[config.mk]
export PLATFORM = ihp-sg13g2
export DESIGN_NAME = password_check_seq
export DESIGN_NICKNAME = d
export VERILOG_FILES = /design/src/rtl/password_pkg.sv /design/src/rtl/pw_lock_timer.sv /design/src/rtl/password_check_seq.sv
export SDC_FILE = /design/constraint.sdc
export NUM_CORES = 1
export LEC_CHECK = 0
export BUFFER_PORTS_ARGS = -buffer_cell sg13g2_buf_2
export CAP_MARGIN = 10
export CORE_MARGIN = 18
export CORE_UTILIZATION = 35
export DETAILED_ROUTE_END_ITERATION = 16
export PLACE_DENSITY_LB_ADDON = 0.08
export SLEW_MARGIN = 20
export SYNTH_ARGS = -nofsm -noshare
export SYNTH_HDL_FRONTEND = slang
export SYNTH_SLANG_ARGS = --single-unit
[constraint.sdc]
create_clock -name clk -period 1 [get_ports clk]
set_clock_uncertainty 0.1 [all_clocks]
set_input_delay 0.15 -clock clk [delete_from_list [all_inputs] [get_ports clk]]
set_output_delay 0.15 -clock clk [all_outputs]
set_load 0.02 [all_outputs]
[src/rtl/password_pkg.sv]
// Shared types and default parameters for the password check sequencer.
package password_pkg;

  typedef enum logic [2:0] {
    ST_IDLE,
    ST_ENTRY,
    ST_CHECK,
    ST_RESULT,
    ST_LOCKED
  } pw_state_t;

  localparam int DEF_DIGIT_W     = 4;
  localparam int DEF_PASS_LEN    = 4;
  localparam int DEF_MAX_TRIES   = 3;
  localparam int DEF_LOCK_CYCLES = 1024;

endpackage

[src/rtl/pw_lock_timer.sv]
// Lockout down-counter: load to LOCK_CYCLES, count down while enabled,
// expire flags the final cycle of the lockout window.
module pw_lock_timer #(
  parameter int LOCK_CYCLES = 1024
) (
  input  logic clk,
  input  logic rst_n,
  input  logic load,
  input  logic count,
  output logic expire
);

  localparam int TW = $clog2(LOCK_CYCLES + 1);

  logic [TW-1:0] remaining;

  always_ff @(posedge clk or negedge rst_n) begin
    if (!rst_n) begin
      remaining <= '0;
    end else if (load) begin
      remaining <= TW'(LOCK_CYCLES);
    end else if (count && remaining != '0) begin
      remaining <= remaining - TW'(1);
    end
  end

  assign expire = count && (remaining == TW'(1));

endmodule

[src/rtl/password_check_seq.sv]
// Password entry/check sequencer with consecutive-failure counting.
// Lockout (LOCKED state + pw_lock_timer) is built only with PASSWORD_CHECK_LOCKOUT_EN.
//
// state     | meaning
// IDLE      | empty entry, waiting for first digit
// ENTRY     | collecting digits
// CHECK     | comparing buffered entry with preset_password
// RESULT    | one-cycle match/fail pulse
// LOCKED    | lockout window after MAX_TRIES consecutive failures
module password_check_seq
  import password_pkg::*;
#(
  parameter int DIGIT_W     = DEF_DIGIT_W,
  parameter int PASS_LEN    = DEF_PASS_LEN,
  parameter int MAX_TRIES   = DEF_MAX_TRIES,
  parameter int LOCK_CYCLES = DEF_LOCK_CYCLES
) (
  input  logic                                 clk,
  input  logic                                 rst_n,
  input  logic                                 digit_valid,
  input  logic [DIGIT_W-1:0]                   digit,
  output logic                                 digit_ready,
  input  logic                                 enter,
  input  logic                                 clear,
  input  logic [PASS_LEN*DIGIT_W-1:0]          preset_password,
  output logic                                 match,
  output logic                                 fail,
  output logic                                 locked,
  output logic [$clog2(PASS_LEN+1)-1:0]        entry_cnt,
  output logic [$clog2(MAX_TRIES+1)-1:0]       fail_cnt
);

  localparam int CW = $clog2(PASS_LEN + 1);
  localparam int FW = $clog2(MAX_TRIES + 1);
  localparam logic [CW-1:0] FULL_CNT  = CW'(PASS_LEN);
  localparam logic [FW-1:0] MAX_FAILS = FW'(MAX_TRIES);

  pw_state_t                    state;
  logic [PASS_LEN*DIGIT_W-1:0]  entry_buf;
  logic                         lock_expire;

  assign digit_ready = (state == ST_IDLE) ||
                       ((state == ST_ENTRY) && (entry_cnt < FULL_CNT));

`ifdef PASSWORD_CHECK_LOCKOUT_EN
  logic locked_q;
  logic lock_load;
  logic lock_count;

  assign lock_load  = (state == ST_RESULT) && (fail_cnt == MAX_FAILS);
  assign lock_count = (state == ST_LOCKED);
  assign locked     = locked_q;

  pw_lock_timer #(
    .LOCK_CYCLES(LOCK_CYCLES)
  ) u_lock_timer (
    .clk    (clk),
    .rst_n  (rst_n),
    .load   (lock_load),
    .count  (lock_count),
    .expire (lock_expire)
  );
`else
  assign locked      = 1'b0;
  assign lock_expire = 1'b0;
`endif

  always_ff @(posedge clk or negedge rst_n) begin
    if (!rst_n) begin
      state     <= ST_IDLE;
      entry_buf <= '0;
      entry_cnt <= '0;
      fail_cnt  <= '0;
      match     <= 1'b0;
      fail      <= 1'b0;
`ifdef PASSWORD_CHECK_LOCKOUT_EN
      locked_q  <= 1'b0;
`endif
    end else begin
      match <= 1'b0;
      fail  <= 1'b0;
      case (state)
        ST_IDLE, ST_ENTRY: begin
          // Priority: clear, then enter, then digit
          if (clear) begin
            entry_buf <= '0;
            entry_cnt <= '0;
            state     <= ST_IDLE;
          end else if (enter) begin
            state <= ST_CHECK;
          end else if (digit_valid && digit_ready) begin
            for (int i = 0; i < PASS_LEN; i++) begin
              if (entry_cnt == CW'(i)) begin
                entry_buf[i*DIGIT_W +: DIGIT_W] <= digit;
              end
            end
            entry_cnt <= entry_cnt + CW'(1);
            state     <= ST_ENTRY;
          end
        end
        ST_CHECK: begin
          if ((entry_cnt == FULL_CNT) && (entry_buf == preset_password)) begin
            match    <= 1'b1;
            fail_cnt <= '0;
          end else begin
            fail <= 1'b1;
            if (fail_cnt != MAX_FAILS) begin
              fail_cnt <= fail_cnt + FW'(1);
            end
          end
          state <= ST_RESULT;
        end
        ST_RESULT: begin
          entry_buf <= '0;
          entry_cnt <= '0;
`ifdef PASSWORD_CHECK_LOCKOUT_EN
          if (fail_cnt == MAX_FAILS) begin
            locked_q <= 1'b1;
            state    <= ST_LOCKED;
          end else begin
            state <= ST_IDLE;
          end
`else
          state <= ST_IDLE;
`endif
        end
        ST_LOCKED: begin
`ifdef PASSWORD_CHECK_LOCKOUT_EN
          if (lock_expire) begin
            locked_q <= 1'b0;
            fail_cnt <= '0;
            state    <= ST_IDLE;
          end
`else
          state <= ST_IDLE;
`endif
        end
        default: state <= ST_IDLE;
      endcase
    end
  end

endmodule
# ---- After elaboration in Yosys (flattened, before gate mapping)
# Index checks and enable logic that the tools add are counted.
dict set report word_totals {
  mem_count 0
  romBits 0
  latchBits 0
  out_inout_bits 9
  register_bits 26
  in_bits 25
  elab_cells 65
  mem_bits_rw 0
}
dict set report op_classes {
  eq_ne 16
  reduce_logical 15
  bitwise 0
  n_mux 22
  shift 0
  mul 0
  add_sub_neg 2
  n_div 0
  magnitude_cmp 1
}
# op count
set ops {}
lappend ops {{16-bit 2-to-1 mux} 3}
lappend ops {{16-bit case mux with 2 select lines} 1}
lappend ops {{3-bit 2-to-1 mux} 6}
lappend ops {{3-bit inequality test (second input constant)} 6}
lappend ops {{16-bit equality test} 1}
lappend ops {{4-bit 2-to-1 mux} 4}
lappend ops {{4-bit AND reduction} 4}
lappend ops {{3-bit by 2-bit equality test with 1-bit output (second input constant)} 4}
lappend ops {{3-bit case mux with 2 select lines} 2}
lappend ops {{3-bit by 1-bit equality test with 1-bit output (second input constant)} 2}
lappend ops {{3-bit logical NOT} 2}
lappend ops {{1-bit 2-to-1 mux} 4}
lappend ops {{2-bit 2-to-1 mux} 2}
lappend ops {{4-bit inequality test (second input constant)} 1}
lappend ops {{2-bit nonzero test} 2}
lappend ops {{3-bit by 1-bit adder with 3-bit output (second input constant)} 1}
lappend ops {{3-bit equality test (second input constant)} 1}
lappend ops {{1-bit logical AND} 3}
lappend ops {{3-bit less-than comparator (second input constant)} 1}
lappend ops {{3-bit AND reduction} 1}
lappend ops {{2-bit by 1-bit adder with 2-bit output (second input constant)} 1}
lappend ops {{2-bit inequality test (second input constant)} 1}
lappend ops {{2-bit AND reduction} 1}
lappend ops {{2-bit OR reduction} 1}
lappend ops {{1-bit logical OR} 1}

# ---- Depth between registers and ports, before layout
# Gate-level depths: netlist of the first run.
dict set report logic_depth {
  word_depth 8
  depth_mapped 5
  mapped_depth_nobuf 4
}

# ---- Worst setup path before layout of the first run
# No wires, ideal clock.
dict set report synth_timing {
  kind {reg2reg}
  start {reg entry_cnt[2]}
  end {reg entry_buf[11]}
  t_required_ns 0.782
  setup_ns 0.118
  setup_slack_ns -0.207
  path_stages_with_launch 5
  synth_period_minus_slack_ns 1.207
  path_buffers 0
  arrival_time_ns 0.989
  path_cell_list {dfrbpq_1 > and2_2 > o21ai_1 > nand3_1 > mux2_1}
}
dict set report synth_via {
  elab_chain_cells 6
  elab_cells_between_ends 8
  classes_between {1 x order compare; 3 x eq/ne; 4 x reduce/logical}
}
# element line_no
set synth_lines {}
lappend synth_lines {{from (decl)} password_check_seq.sv:29} ;# output logic [$clog2(PASS_LEN+1)-1:0] entry_cnt,
lappend synth_lines {{from (signal assigned)} password_check_seq.sv:97} ;# entry_cnt <= entry_cnt + CW'(1);
lappend synth_lines {{3-bit less-than comparator} password_check_seq.sv:43} ;# ((state == ST_ENTRY) && (entry_cnt < FULL_CNT));
lappend synth_lines {{1-bit logical AND} password_check_seq.sv:43}
lappend synth_lines {{1-bit logical OR} password_check_seq.sv:42} ;# assign digit_ready = (state == ST_IDLE) ||
lappend synth_lines {{1-bit logical AND} password_check_seq.sv:91} ;# end else if (digit_valid && digit_ready) begin
lappend synth_lines {{3-bit inequality test (no line)} -}
lappend synth_lines {{4-bit AND reduction (no line) *} -}
lappend synth_lines {{to (signal, indexed assignment)} password_check_seq.sv:94} ;# entry_buf[i*DIGIT_W +: DIGIT_W] <= digit;
lappend synth_lines {{to (decl)} password_check_seq.sv:39} ;# logic [PASS_LEN*DIGIT_W-1:0] entry_buf;
# Mark *: on every way between the ends. The rest lies on a longest branch, timed or not.
# A chain may end at the register's enable or synchronous reset.

# ---- Worst setup path in the final report of the first run
dict set report layout_timing {
  start {reg entry_cnt[2]}
  end {reg entry_buf[2]}
}
# Same word-level chain as after synthesis.

==> metrics.md, run 1 <==
| Metric | Value |
|---|---|
| Num CTS Buffers | 5 |
| Metal4 Use GR | 0% |
| Sequential share of the synthesized area | 52.7% |
| Pre-antenna DRT Iters | 4 |
| Worst r2r src | entry_cnt[2]$_DFFE_PN0P_ |
| Initial Utilization | 36.1% |
| Mean routed wirelength per cell | 23.8 µm |
| Arrival time at the worst endpoint | 1.02 ns |
| Detailed Route Iter0 Violations | 44 |
| Synth top area cells | dfrbpq_1 53%, mux2_1 13%, xnor2_1 9.4%, nand2b_1 2.3%, o21ai_1 2.3% |
| TritonCTS Sinks | 25 |
| Global routing usage on Metal3 | 7.43% |
| Reg clk slew, reported paths | 0.05 ns |
| First-pass GRT wire length | 7080 µm |
| Core area | 6440 µm² |
| Final antenna-violating net count | 0 |
| Hold WS | 0.0809 ns |
| CTS tree | done |
| Gr usage total | 4.73% |
| Final Cell Area | 3060 µm² |
| Slew HR | 93.4% |
| Max-fanout violation count | 0 |
| FF-to-FF setup slack | -0.05 ns |
| CP startpoint | entry_cnt[2]$_DFFE_PN0P_ |
| Die Wd | 118 µm |
| Largest net degree at the start of global routing | 9 |
| Share of cells above drive strength 1 | 33.5% |
| Most used DFF post-synth | dfrbpq_1 |
| DP Area | 2900 µm² |
| Synthesis-to-layout area growth | 31.6% |
| Dpl hpwl | 3680 µm |
| Final Cycle Share | 105% |
| Total I/O pin count | 34 |
| Post-Synthesis Cell Area | 2330 µm² |
| Final Hold Vio Count | 0 |
| Worst-margin pin slew | 0.166 ns |
| Vias/cell | 5.28 |
| Most frequent cell after synthesis | dfrbpq_1 |
| Post-synthesis cell count | 118 |
| Clock H-tree levels | 2 |
| Top cell type's share of synthesized area | 52.7% |
| Metal2 usage | 12.1% |
| Synth area leader | dfrbpq_1 |
| Setup TNS Final | -0.387 ns |
| Vias in the first global route | 1,107 |
| Die area | 13,800 µm² |
| Layout Nets | 215 |
| Wl on Metal2 | 2550 µm |
| #FFs+latches synth | 25 |
| Antenna fix cells | 0 |
| Grt total ovfl | 0 |
| Yosys cell types | 26 |
| Vias | 1,008 |
| Initial antenna violation count | 0 |
| # rows | 21 |
| Crit Path Class | flip-flop to flip-flop |
| Max clock buf depth | 2 |
| Peak Freq | 956 MHz |
| Synth warnings | 1 |
| Die height | 118 µm |
| Violations in the final reports | negative setup slack |
| Max Cap Viol | 0 |
| FILL cells | 395 |
| Cts hold-fix bufs | 0 |
| RSZ-0062 raised after global routing | yes |
| Cells along the critical path | and2_2 -> o21ai_1 -> buf_2 -> and3_2 -> mux2_1 |
| Worst hold path class | input port to async pin |
| Final Wtd Congestion | 0.476 |
| I/O Buffers | 32 |
| CP Launch Type | flip-flop |
| Leak Pwr | 226 nW |
| Metal3 Wirelength | 1940 µm |
| Status | finished, violations left |
| Slew Viols, Final | 0 |
| Busiest grt layer | Metal2 |
| Reg area | 1230 µm² |
| Latest clock arrival within the worst-skew pair | 0.19 ns |
| Area taken by multi-input logic gates | 1090 µm² |
| Post-synthesis net count | 143 |
| Metal4 wire len | 60 µm |
| Clock root buffer | buf_4 |
| Slowest stage delay, CP | 0.20 ns |
| Tmin final | 1.05 ns |
| Tap Cells | 0 |
| VDD IR max | 0.0113 V |
| Top post-synthesis cells by count | 25 x dfrbpq_1, 17 x mux2_1, 15 x xnor2_1 |
| Crit path required time | 0.98 ns |
| Worst setup EP type | flip-flop |
| Final setup viols | 22 |
| Final WS setup | -0.0458 ns |
| Wirelength, routed | 4550 µm |
| Dpl ws | -0.123 ns |
| Power Density | 1150 nW/µm² |
| Worst Path Max Fanout | 5 |
| R2r worst-path depth | 5 |
| Post-Syn Area per Cell | 19.7 µm² |
| Crit-path slowest cell | dfrbpq_2 |
| Crit Reg-Reg Endpoint | entry_buf[2]$_DFFE_PN0P_ |
| DRC Markers | 0 |
-- cells in the final DEF, fill, tap and decap left out --
master    count
a21o_1        1
a21oi_1       5
a221oi_1      1
and2_1        5
and2_2        1
and3_1        2
and3_2        1
buf_1        23
buf_2        39
buf_4         9
buf_8         2
dfrbpq_1     20
dfrbpq_2      5
inv_1         6
mux2_1       17
nand2_1       2
nand2_2       1
nand2b_1      5
nand2b_2      2
nand3_1       4
nand4_1       4
nor2_1        2
nor2_2        2
nor2b_1       1
nor3_1        5
nor4_2        2
o21ai_1       6
or3_1         1
tielo         1
xnor2_1      15
xor2_1        1
-- registers in the layout, summed over array words and instances (netlist names) --
| name | cells |
|---|---|
| state | 2 |
| entry_cnt | 3 |
| entry_buf | 16 |
| match | 1 |
| fail_cnt | 2 |
| fail | 1 |
-- cell families (layout without fill, tap and decap cells) --
logic type,Yosys count,in the layout,synth area share [%]
AOI/OAI and AO/OA,13,13,5.46
xor gates and xnor gates,16,16,9.98
buffers and inverters,6,79,1.72
DFF,25,25,52.7
muxes,17,17,13.3
other,1,1,0.312
and+or+nand+nor,40,40,16.6
-- worst max path at each step --
stage	end	slack, ns	cells past startpoint
after floorplan	entry_buf[11]$_DFFE_PN0P_	-0.15	4
after global placement	entry_buf[0]$_DFFE_PN0P_	-0.09	6
after detailed placement	entry_buf[3]$_DFFE_PN0P_	-0.12	6
after CTS	entry_buf[15]$_DFFE_PN0P_	-0.05	5
after global routing	entry_buf[7]$_DFFE_PN0P_	-0.12	6
final	entry_buf[2]$_DFFE_PN0P_	-0.05	5
-- per-layer routing --
metal   share of wire, %  vias to the layer above
Metal2                56                      426
Metal4               1.3                        0
Metal3                43                        7
Metal1                 -                      575
Metal5                 0                        -
-- worst max-delay path: cells and delay by family (launching register included) --
kind | cells | cell delay [ns]
buf+inv | 1 | 0.11
mux | 1 | 0.18
simple gates | 2 | 0.27
compound gates | 1 | 0.08
flops | 1 | 0.20
-- report_power, final --
| group | internal, mW | switching [mW] |
|---|---|---|
| clock network | 0.194 | 0.215 |
| logic | 0.687 | 0.449 |
| registers | 1.83 | 0.152 |
-- layout make-up --
type | instances | share of cell area [%]
clock buffers | 5 | 2.37
flip-flops and latches | 25 | 40.3
repair buffers | 68 | 20.5
multi-input cells | 86 | 35.6
tie cells | 1 | 0.237
clock inverters | 3 | 0.533
inverters | 3 | 0.533
-- through the flow --
| step | std cells | power [mW] | util [%] |
|---|---|---|---|
| after floorplan | 118 | 2.68 | - |
| after global placement | 180 | 3.08 | 45.0 |
| after detailed placement | 180 | 3.10 | 45.0 |
| after CTS | 189 | 3.53 | 46.8 |
| after global routing | 191 | 3.72 | 47.5 |
| final | 191 | 3.53 | 47.5 |
-- what timing repair did --
item | CTS | global route
setup buffers | 2 | 3
endpoints found under the hold margin | 0 | 0
pin swaps | 7 | 4
endpoints found under the setup margin | 22 | 24
cloned | 0 | 0
resized for setup | 6 | 7
(Power assumes the default switching activity.)
==> inputs of run 2 (changes only) <==
CORE_MARGIN = default   (was 18)
==> metrics.md, run 2 (same netlist as run 1, synthesis figures left out) <==
| Metric | Value |
|---|---|
| Status | finished, violations left |
| Violations in the final reports | negative setup slack |
| Die height | 117 µm (-0.85%) |
| Crit path capture | entry_buf[2]$_DFFE_PN0P_ |
| Wirelength, routed | 4360 µm (-4.2%) |
| Grt total ovfl | 0 (unchanged) |
| Hold WS | 0.100 ns (+0.0196 ns) |
| Max clock buf depth | 2 (unchanged) |
| CP top delay family | simple AND/OR/NAND/NOR gates |
| Metal4 Use GR | 0% (unchanged) |
| Arrival time at the worst endpoint | 1.00 ns (-0.02 ns) |
| Fin util | 47.4% (-0.14 points) |
| Crit Path Class | flip-flop to flip-flop |
| Gr usage total | 4.80% (+0.062 points) |
| FF-to-FF setup slack | -0.02 ns (+0.03 ns) |
| Dpl hpwl | 3630 µm (-1.3%) |
| Cts hold-fix bufs | 0 (unchanged) |
| Synthesis-to-layout area growth | 31.2% |
| Metal4 wire len | 28 µm (-53%) |
| Crit path required time | 0.98 ns (about the same) |
| Detailed Route Iter0 Violations | 48 (+9.1%) |
| Initial Utilization | 36.1% (unchanged) |
| CTS tree | done |
| Crit Reg-Reg Endpoint | entry_buf[2]$_DFFE_PN0P_ |
| Vias in the first global route | 1,181 (+6.7%) |
| Max Cap Viol | 0 (unchanged) |
| Max-fanout violation count | 0 (unchanged) |
| Wl on Metal2 | 2340 µm (-8.1%) |
| Global routing usage on Metal3 | 7.95% (+0.52 points) |
| Layout Nets | 213 (-0.93%) |
| Leak Pwr | 223 nW (-1.3%) |
| Final Hold Vio Count | 0 (unchanged) |
| I/O Buffers | 32 (unchanged) |
| Final setup viols | 14 (-36%) |
| Worst-margin pin slew | 0.195 ns (+0.0291 ns) |
| Metal2 usage | 11.7% (-0.39 points) |
| VDD IR max | 0.00408 V (-64%) |
| Final antenna-violating net count | 0 (unchanged) |
| Antenna fix cells | 0 (unchanged) |
| Vias | 1,025 (+1.7%) |
| Max reg flops | 16 (unchanged) |
| Final Wtd Congestion | 0.481 (+1.0%) |
| Total I/O pin count | 34 (unchanged) |
| CP Buf/Inv Count | 1 (unchanged) |
| Num CTS Buffers | 5 (unchanged) |
| Busiest grt layer | Metal2 |
| Mean routed wirelength per cell | 23.1 µm (-3.2%) |
| Post-Layout Cell Count | 189 (-1.0%) |
| Worst Path Max Fanout | 5 (unchanged) |
| Placed instance count | 177 (-1.7%) |
| Core area | 6440 µm² (unchanged) |
| Worst setup EP type | flip-flop |
| DRC Markers | 0 (unchanged) |
| TritonCTS Sinks | 25 (unchanged) |
| Top flop regs | entry_buf x16, entry_cnt x3 |
| Total power draw | 3.53 mW (about the same) |
| Critical path depth in cells | 5 (unchanged) |
| Largest net degree at the start of global routing | 9 (unchanged) |
| Die area | 13,600 µm² (-1.7%) |
| First-pass GRT wire length | 7080 µm (unchanged) |
| Slew Viols, Final | 0 (unchanged) |
| Slowest stage delay, CP | 0.20 ns (about the same) |
| RSZ-0062 raised after global routing | yes |
| Clock root buffer | buf_4 |
| Share of cells above drive strength 1 | 35.4% (+1.9 points) |
| Die Wd | 117 µm (-0.85%) |
| Initial antenna violation count | 0 (unchanged) |
| Final WS setup | -0.0195 ns (+0.0263 ns) |
| Metal3 Wirelength | 1990 µm (+2.5%) |
| R2r worst-path depth | 5 (unchanged) |
| Peak Freq | 981 MHz (+2.6%) |
| Latest clock arrival within the worst-skew pair | 0.19 ns (about the same) |
| Worst r2r src | entry_cnt[2]$_DFFE_PN0P_ |
| Worst hold path class | input port to async pin |
| Most frequent cells in the layout | 40 x buf_2, 21 x buf_1, 18 x dfrbpq_1 |
| Most common cell after layout, fill and taps aside | buf_2 |
| Reg clk slew, reported paths | 0.05 ns (about the same) |
| Tmin final | 1.02 ns (-0.0263 ns) |
| Pre-antenna DRT Iters | 4 (unchanged) |
| Crit-path slowest cell | dfrbpq_2 |
| Cells along the critical path | and2_2 -> o21ai_1 -> buf_2 -> and3_2 -> mux2_1 |
| # rows | 21 (unchanged) |
| FILL cells | 404 (+2.3%) |
| CP Launch Type | flip-flop |
| Slew HR | 92.2% (-1.2 points) |
| Clock H-tree levels | 2 (unchanged) |
| Largest Register | entry_buf |
| Vias/cell | 5.42 (+2.8%) |
| Tap Cells | 0 (unchanged) |
| CP startpoint | entry_cnt[2]$_DFFE_PN0P_ |
| Power Density | 1160 nW/µm² (+0.32%) |
| Final Cycle Share | 102% (-2.6 points) |
==> run 2: changes by cell type in the layout (fill, tap and decap cells not counted), sizes merged <==
cell / delta
buf: -2
==> run 2: cell type report <==
class | count | area [µm²] | area share (%)
sequential | 25 | 1240 | 40.5
inverter | 3 | 16.3 | 0.535
multi-input combinational | 86 | 1100 | 35.9
tie | 1 | 7.26 | 0.238
clock inverter | 3 | 16.3 | 0.535
timing repair buffer | 66 | 606 | 19.9
clock buffer | 5 | 72.6 | 2.38
==> run 2: worst min-delay path by stage <==
stage	startpoint	end	slack, ns
after CTS	rst_n	state[1]$_DFFE_PN0P_	0.09
after detailed placement	fail_cnt[1]$_DFFE_PN0P_	fail_cnt[1]$_DFFE_PN0P_	0.20
after floorplan	rst_n	entry_buf[0]$_DFFE_PN0P_	0.15
after global placement	fail_cnt[1]$_DFFE_PN0P_	fail_cnt[1]$_DFFE_PN0P_	0.18
final	rst_n	entry_buf[3]$_DFFE_PN0P_	0.10
after global routing	rst_n	state[1]$_DFFE_PN0P_	0.09
==> run 2: per-stage QoR <==
step           setup WS (ns)  cell area (µm²)  setup TNS, ns
5_1_grt               -0.100             3050          -1.80
6_report             -0.0195             3050         -0.135
2_1_floorplan         -0.146             2340          -2.33
3_5_place_dp          -0.111             2870          -1.31
3_3_place_gp         -0.0928             2870          -1.39
4_1_cts              -0.0318             3000         -0.411
==> run 2: what timing repair did <==
action,4_1_cts,5_1_grt
gates resized for setup,9,7
setup buffers,1,3
setup endpoints to repair,22,24
pin swaps,5,8
==> run 2: worst reg2reg max path, delay by kind of cell, from the launching register on <==
kind,cells,stage delay [ns]
and+or+nand+nor,2,0.25
buffers and inverters,1,0.11
muxes,1,0.17
AOI/OAI and AO/OA,1,0.08
DFF,1,0.20
==> run 2: routing by layer <==
layer	vias to the layer above	share of wire (%)
Metal5	-	0
Metal4	0	0.64
Metal3	8	46
Metal2	442	54
Metal1	575	-
==> run 2: report_power, final <==
part	internal (mW)	switching, mW	total (mW)
clock network	0.194	0.209	0.403
logic	0.686	0.459	1.14
registers	1.84	0.141	1.98
total	2.72	0.810	3.53
==> inputs of run 3 (changes only) <==
ABC_AREA = 1   (was default)
BUFFER_PORTS_ARGS = default   (was -buffer_cell sg13g2_buf_2)
DONT_BUFFER_PORTS = 1   (was default)
==> metrics.md, run 3 <==
| Metric | Value |
|---|---|
| Multiplexer share of the synthesized area | 0% (-13 points) |
| Dpl hpwl | 4500 µm (+24%) |
| Total I/O pin count | 34 (unchanged) |
| Initial Utilization | 37.0% (+0.89 points) |
| Die Wd | 123 µm (+5.3%) |
| Top cell type's share of synthesized area | 45.5% (-7.1 points) |
| Most frequent cell after synthesis | nand2_1 |
| Tmin final | 1.07 ns (+0.0485 ns) |
| Crit Path Class | flip-flop to flip-flop |
| Arrival time at the worst endpoint | 1.03 ns (+0.03 ns) |
| DP Area | 3000 µm² (+4.3%) |
| Setup TNS Final | -0.602 ns (-0.467 ns) |
| Most frequent cells in the layout | 37 x nand2_1, 34 x buf_1, 23 x inv_1, 23 x o21ai_1, 15 x dfrbpq_1 |
| Reg clk slew, reported paths | 0.05 ns (about the same) |
| Area taken by multi-input logic gates | 1360 µm² (+24%) |
| Tap Cells | 0 (unchanged) |
| First-pass GRT wire length | 9240 µm (+30%) |
| Die area | 15,000 µm² (+11%) |
| Mean routed wirelength per cell | 23.3 µm (+1.0%) |
| Post-Syn Area per Cell | 13.7 µm² (-30%) |
| Xor and xnor area share after synthesis | 3.78% (-6.2 points) |
| Slew HR | 93.7% (+1.4 points) |
| Pre-antenna DRT Iters | 4 (unchanged) |
| CTS tree | done |
| Worst setup EP type | flip-flop |
| Worst-margin pin slew | 0.159 ns (-0.0360 ns) |
| Vias | 1,413 (+38%) |
| Post-Synthesis Cell Area | 2690 µm² (+16%) |
| TritonCTS Sinks | 25 (unchanged) |
| Worst r2r src | state[1]$_DFFE_PN0P_ |
| CP Launch Type | flip-flop |
| Top flop regs | entry_buf x16, entry_cnt x3 |
| Violations in the final reports | negative hold slack, negative setup slack |
| Wirelength, routed | 5810 µm (+33%) |
| Num CTS Buffers | 5 (unchanged) |
| Antenna fix cells | 0 (unchanged) |
| Fin util | 45.5% (-1.9 points) |
| VDD IR max | 0.0113 V (+180%) |
| Synth area leader | dfrbpq_1 |
| Slew Viols, Final | 0 (unchanged) |
| Vias/cell | 5.67 (+4.6%) |
| Reg area | 1240 µm² (+0.44%) |
| Crit path required time | 0.97 ns (about the same) |
| Final Cycle Share | 107% (+4.8 points) |
| Largest net degree at the start of global routing | 26 (+17) |
| FILL cells | 467 (+16%) |
| Synth top area cells | dfrbpq_1 46%, nand2_1 11%, o21ai_1 7.8%, nor2_1 4.6%, inv_1 4.3% |
| Max-fanout violation count | 0 (unchanged) |
| Max clock buf depth | 2 (unchanged) |
| Most common cell after layout, fill and taps aside | nand2_1 |
| Max Cap Viol | 0 (unchanged) |
| Final Hold Vio Count | 26 (+26) |
| Simple-gate portion of the synthesized area | 31.6% (+15 points) |
| Grt total ovfl | 0 (unchanged) |
| Synth warnings | 1 (unchanged) |
| Peak Freq | 936 MHz (-4.5%) |
| #FFs+latches synth | 25 (unchanged) |
| Post-synthesis net count | 221 (+55%) |
| CP startpoint | state[1]$_DFFE_PN0P_ |
| Hold WS | -0.0495 ns (-0.150 ns) |
| Status | finished, violations left |
| Sequential share of the synthesized area | 45.5% (-7.1 points) |
| Share of cells above drive strength 1 | 26.1% (-9.3 points) |
| Worst Path Max Fanout | 8 (+3) |
| Die height | 123 µm (+5.3%) |
| # rows | 22 (+4.8%) |
| Vias in the first global route | 1,449 (+23%) |
| Largest Register | entry_buf |
| Latest clock arrival within the worst-skew pair | 0.20 ns (about the same) |
| Max reg flops | 16 (unchanged) |
| Final WS setup | -0.0680 ns (-0.0485 ns) |
| Layout Nets | 273 (+28%) |
| Final Cell Area | 3300 µm² (+8.2%) |
| Gr usage total | 5.50% (+0.71 points) |
| I/O Buffers | 0 (-100%) |
| Final Wtd Congestion | 0.475 (-1.3%) |
| Synthesis-to-layout area growth | 22.8% |
| Most used DFF post-synth | dfrbpq_1 |
| Compound-Gate Fraction of Synth Area | 11.9% (+6.5 points) |
| Power Density | 1310 nW/µm² (+13%) |
| Top post-synthesis cells by count | 42 x nand2_1, 25 x dfrbpq_1, 23 x o21ai_1 |
| Leak Pwr | 259 nW (+16%) |
| Final setup viols | 19 (+5) |
| Core area | 7260 µm² (+13%) |
| Clock H-tree levels | 2 (unchanged) |
| Main combinational cell family by area after synthesis | simple AND/OR/NAND/NOR gates |
| Worst hold path class | input port to async pin |
| Detailed Route Iter0 Violations | 74 (+54%) |
| Clock root buffer | buf_4 |
| RSZ-0062 raised after global routing | yes |
| DRC Markers | 0 (unchanged) |
| Final antenna-violating net count | 0 (unchanged) |
| Post-synthesis cell count | 196 (+66%) |
| Yosys cell types | 27 (+3.8%) |
| Initial antenna violation count | 0 (unchanged) |
[run 3: changes by cell type in the layout (fill, tap and decap cells not counted), moves of 4 or more]
cell     previous run  this run
o21ai_1             6        23
buf_1              21        34
nor2_1              3        13
mux2_1             17         0
nor2_2              1         6
nand2_2             0        14
inv_1               6        23
buf_2              40         6
nor2b_1             1         8
nand2_1             3        37
xnor2_1            15         3
inv_2               0         4
[run 3: cells by family (layout without fill, tap and decap cells)]
family | count (synthesis) | in the layout
AO/OA/AOI/OAI | 34 | 34
AND/OR/NAND/NOR | 101 | 101
flip-flops | 25 | 25
buffers and inverters | 28 | 81
other | 1 | 1
XOR/XNOR | 7 | 7
[run 3: final timing paths]
check / to / slack (ns) / depth (start not counted)
min in group clk: state[1]$_DFFE_PN0P_ / -0.01 / 2
worst min-delay path: entry_cnt[2]$_DFFE_PN0P_ / -0.05 / 0
worst max register to register: entry_buf[1]$_DFFE_PN0P_ / -0.07 / 8
max in group asynchronous: fail$_DFF_PN0_ / 0.82 / 0
worst min register to register: entry_buf[0]$_DFFE_PN0P_ / 0.20 / 2
worst max-delay path: entry_buf[1]$_DFFE_PN0P_ / -0.07 / 8
[run 3: critical path, stage by stage (launching register included)]
cell and delay, ns:
dfrbpq_2 0.21, nor2_2 0.06, a21oi_2 0.08, inv_2 0.04, a21oi_2 0.11, buf_1 0.10
nand2b_2 0.06, buf_8 0.09, o21ai_1 0.09
[run 3: cell type report]
type | instances | area share [%]
Inverter | 25 | 4.51
Multi-Input combinational cell | 142 | 41.2
Timing Repair Buffer | 48 | 13.7
Sequential cell | 25 | 37.6
Clock inverter | 3 | 0.495
Clock buffer | 5 | 2.20
Tie cell | 1 | 0.220
[run 3: per-layer routing]
metal / track usage, % / up-vias / wire [µm]
Metal3: 9.32 / 21 / 2740
Metal1: - / 749 / -
Metal4: 0 / 0 / 86
Metal2: 13.1 / 643 / 2980
Metal5: 0 / - / 0
[run 3: report_power, final]
group | internal (mW) | switching [mW] | total, mW
clock network | 0.194 | 0.232 | 0.427
registers | 1.92 | 0.196 | 2.11
logic | 0.824 | 0.955 | 1.78
[run 3: metrics by stage]
| step | cells | setup WS, ns | total power [mW] |
|---|---|---|---|
| CTS | 250 | -0.0601 | 4.16 |
| floorplan | 196 | -0.0174 | 3.03 |
| global placement | 231 | -0.108 | 3.61 |
| detailed placement | 231 | -0.135 | 3.63 |
| finish | 249 | -0.0680 | 4.32 |
| global route | 249 | -0.151 | 4.60 |
[run 3: repair_timing]
item,in CTS,in global routing
gates cloned,0,0
setup endpoints to repair,21,25
setup buffers,12,3
hold endpoints to repair,26,26
gates resized for setup,4,29
pin swaps,10,7
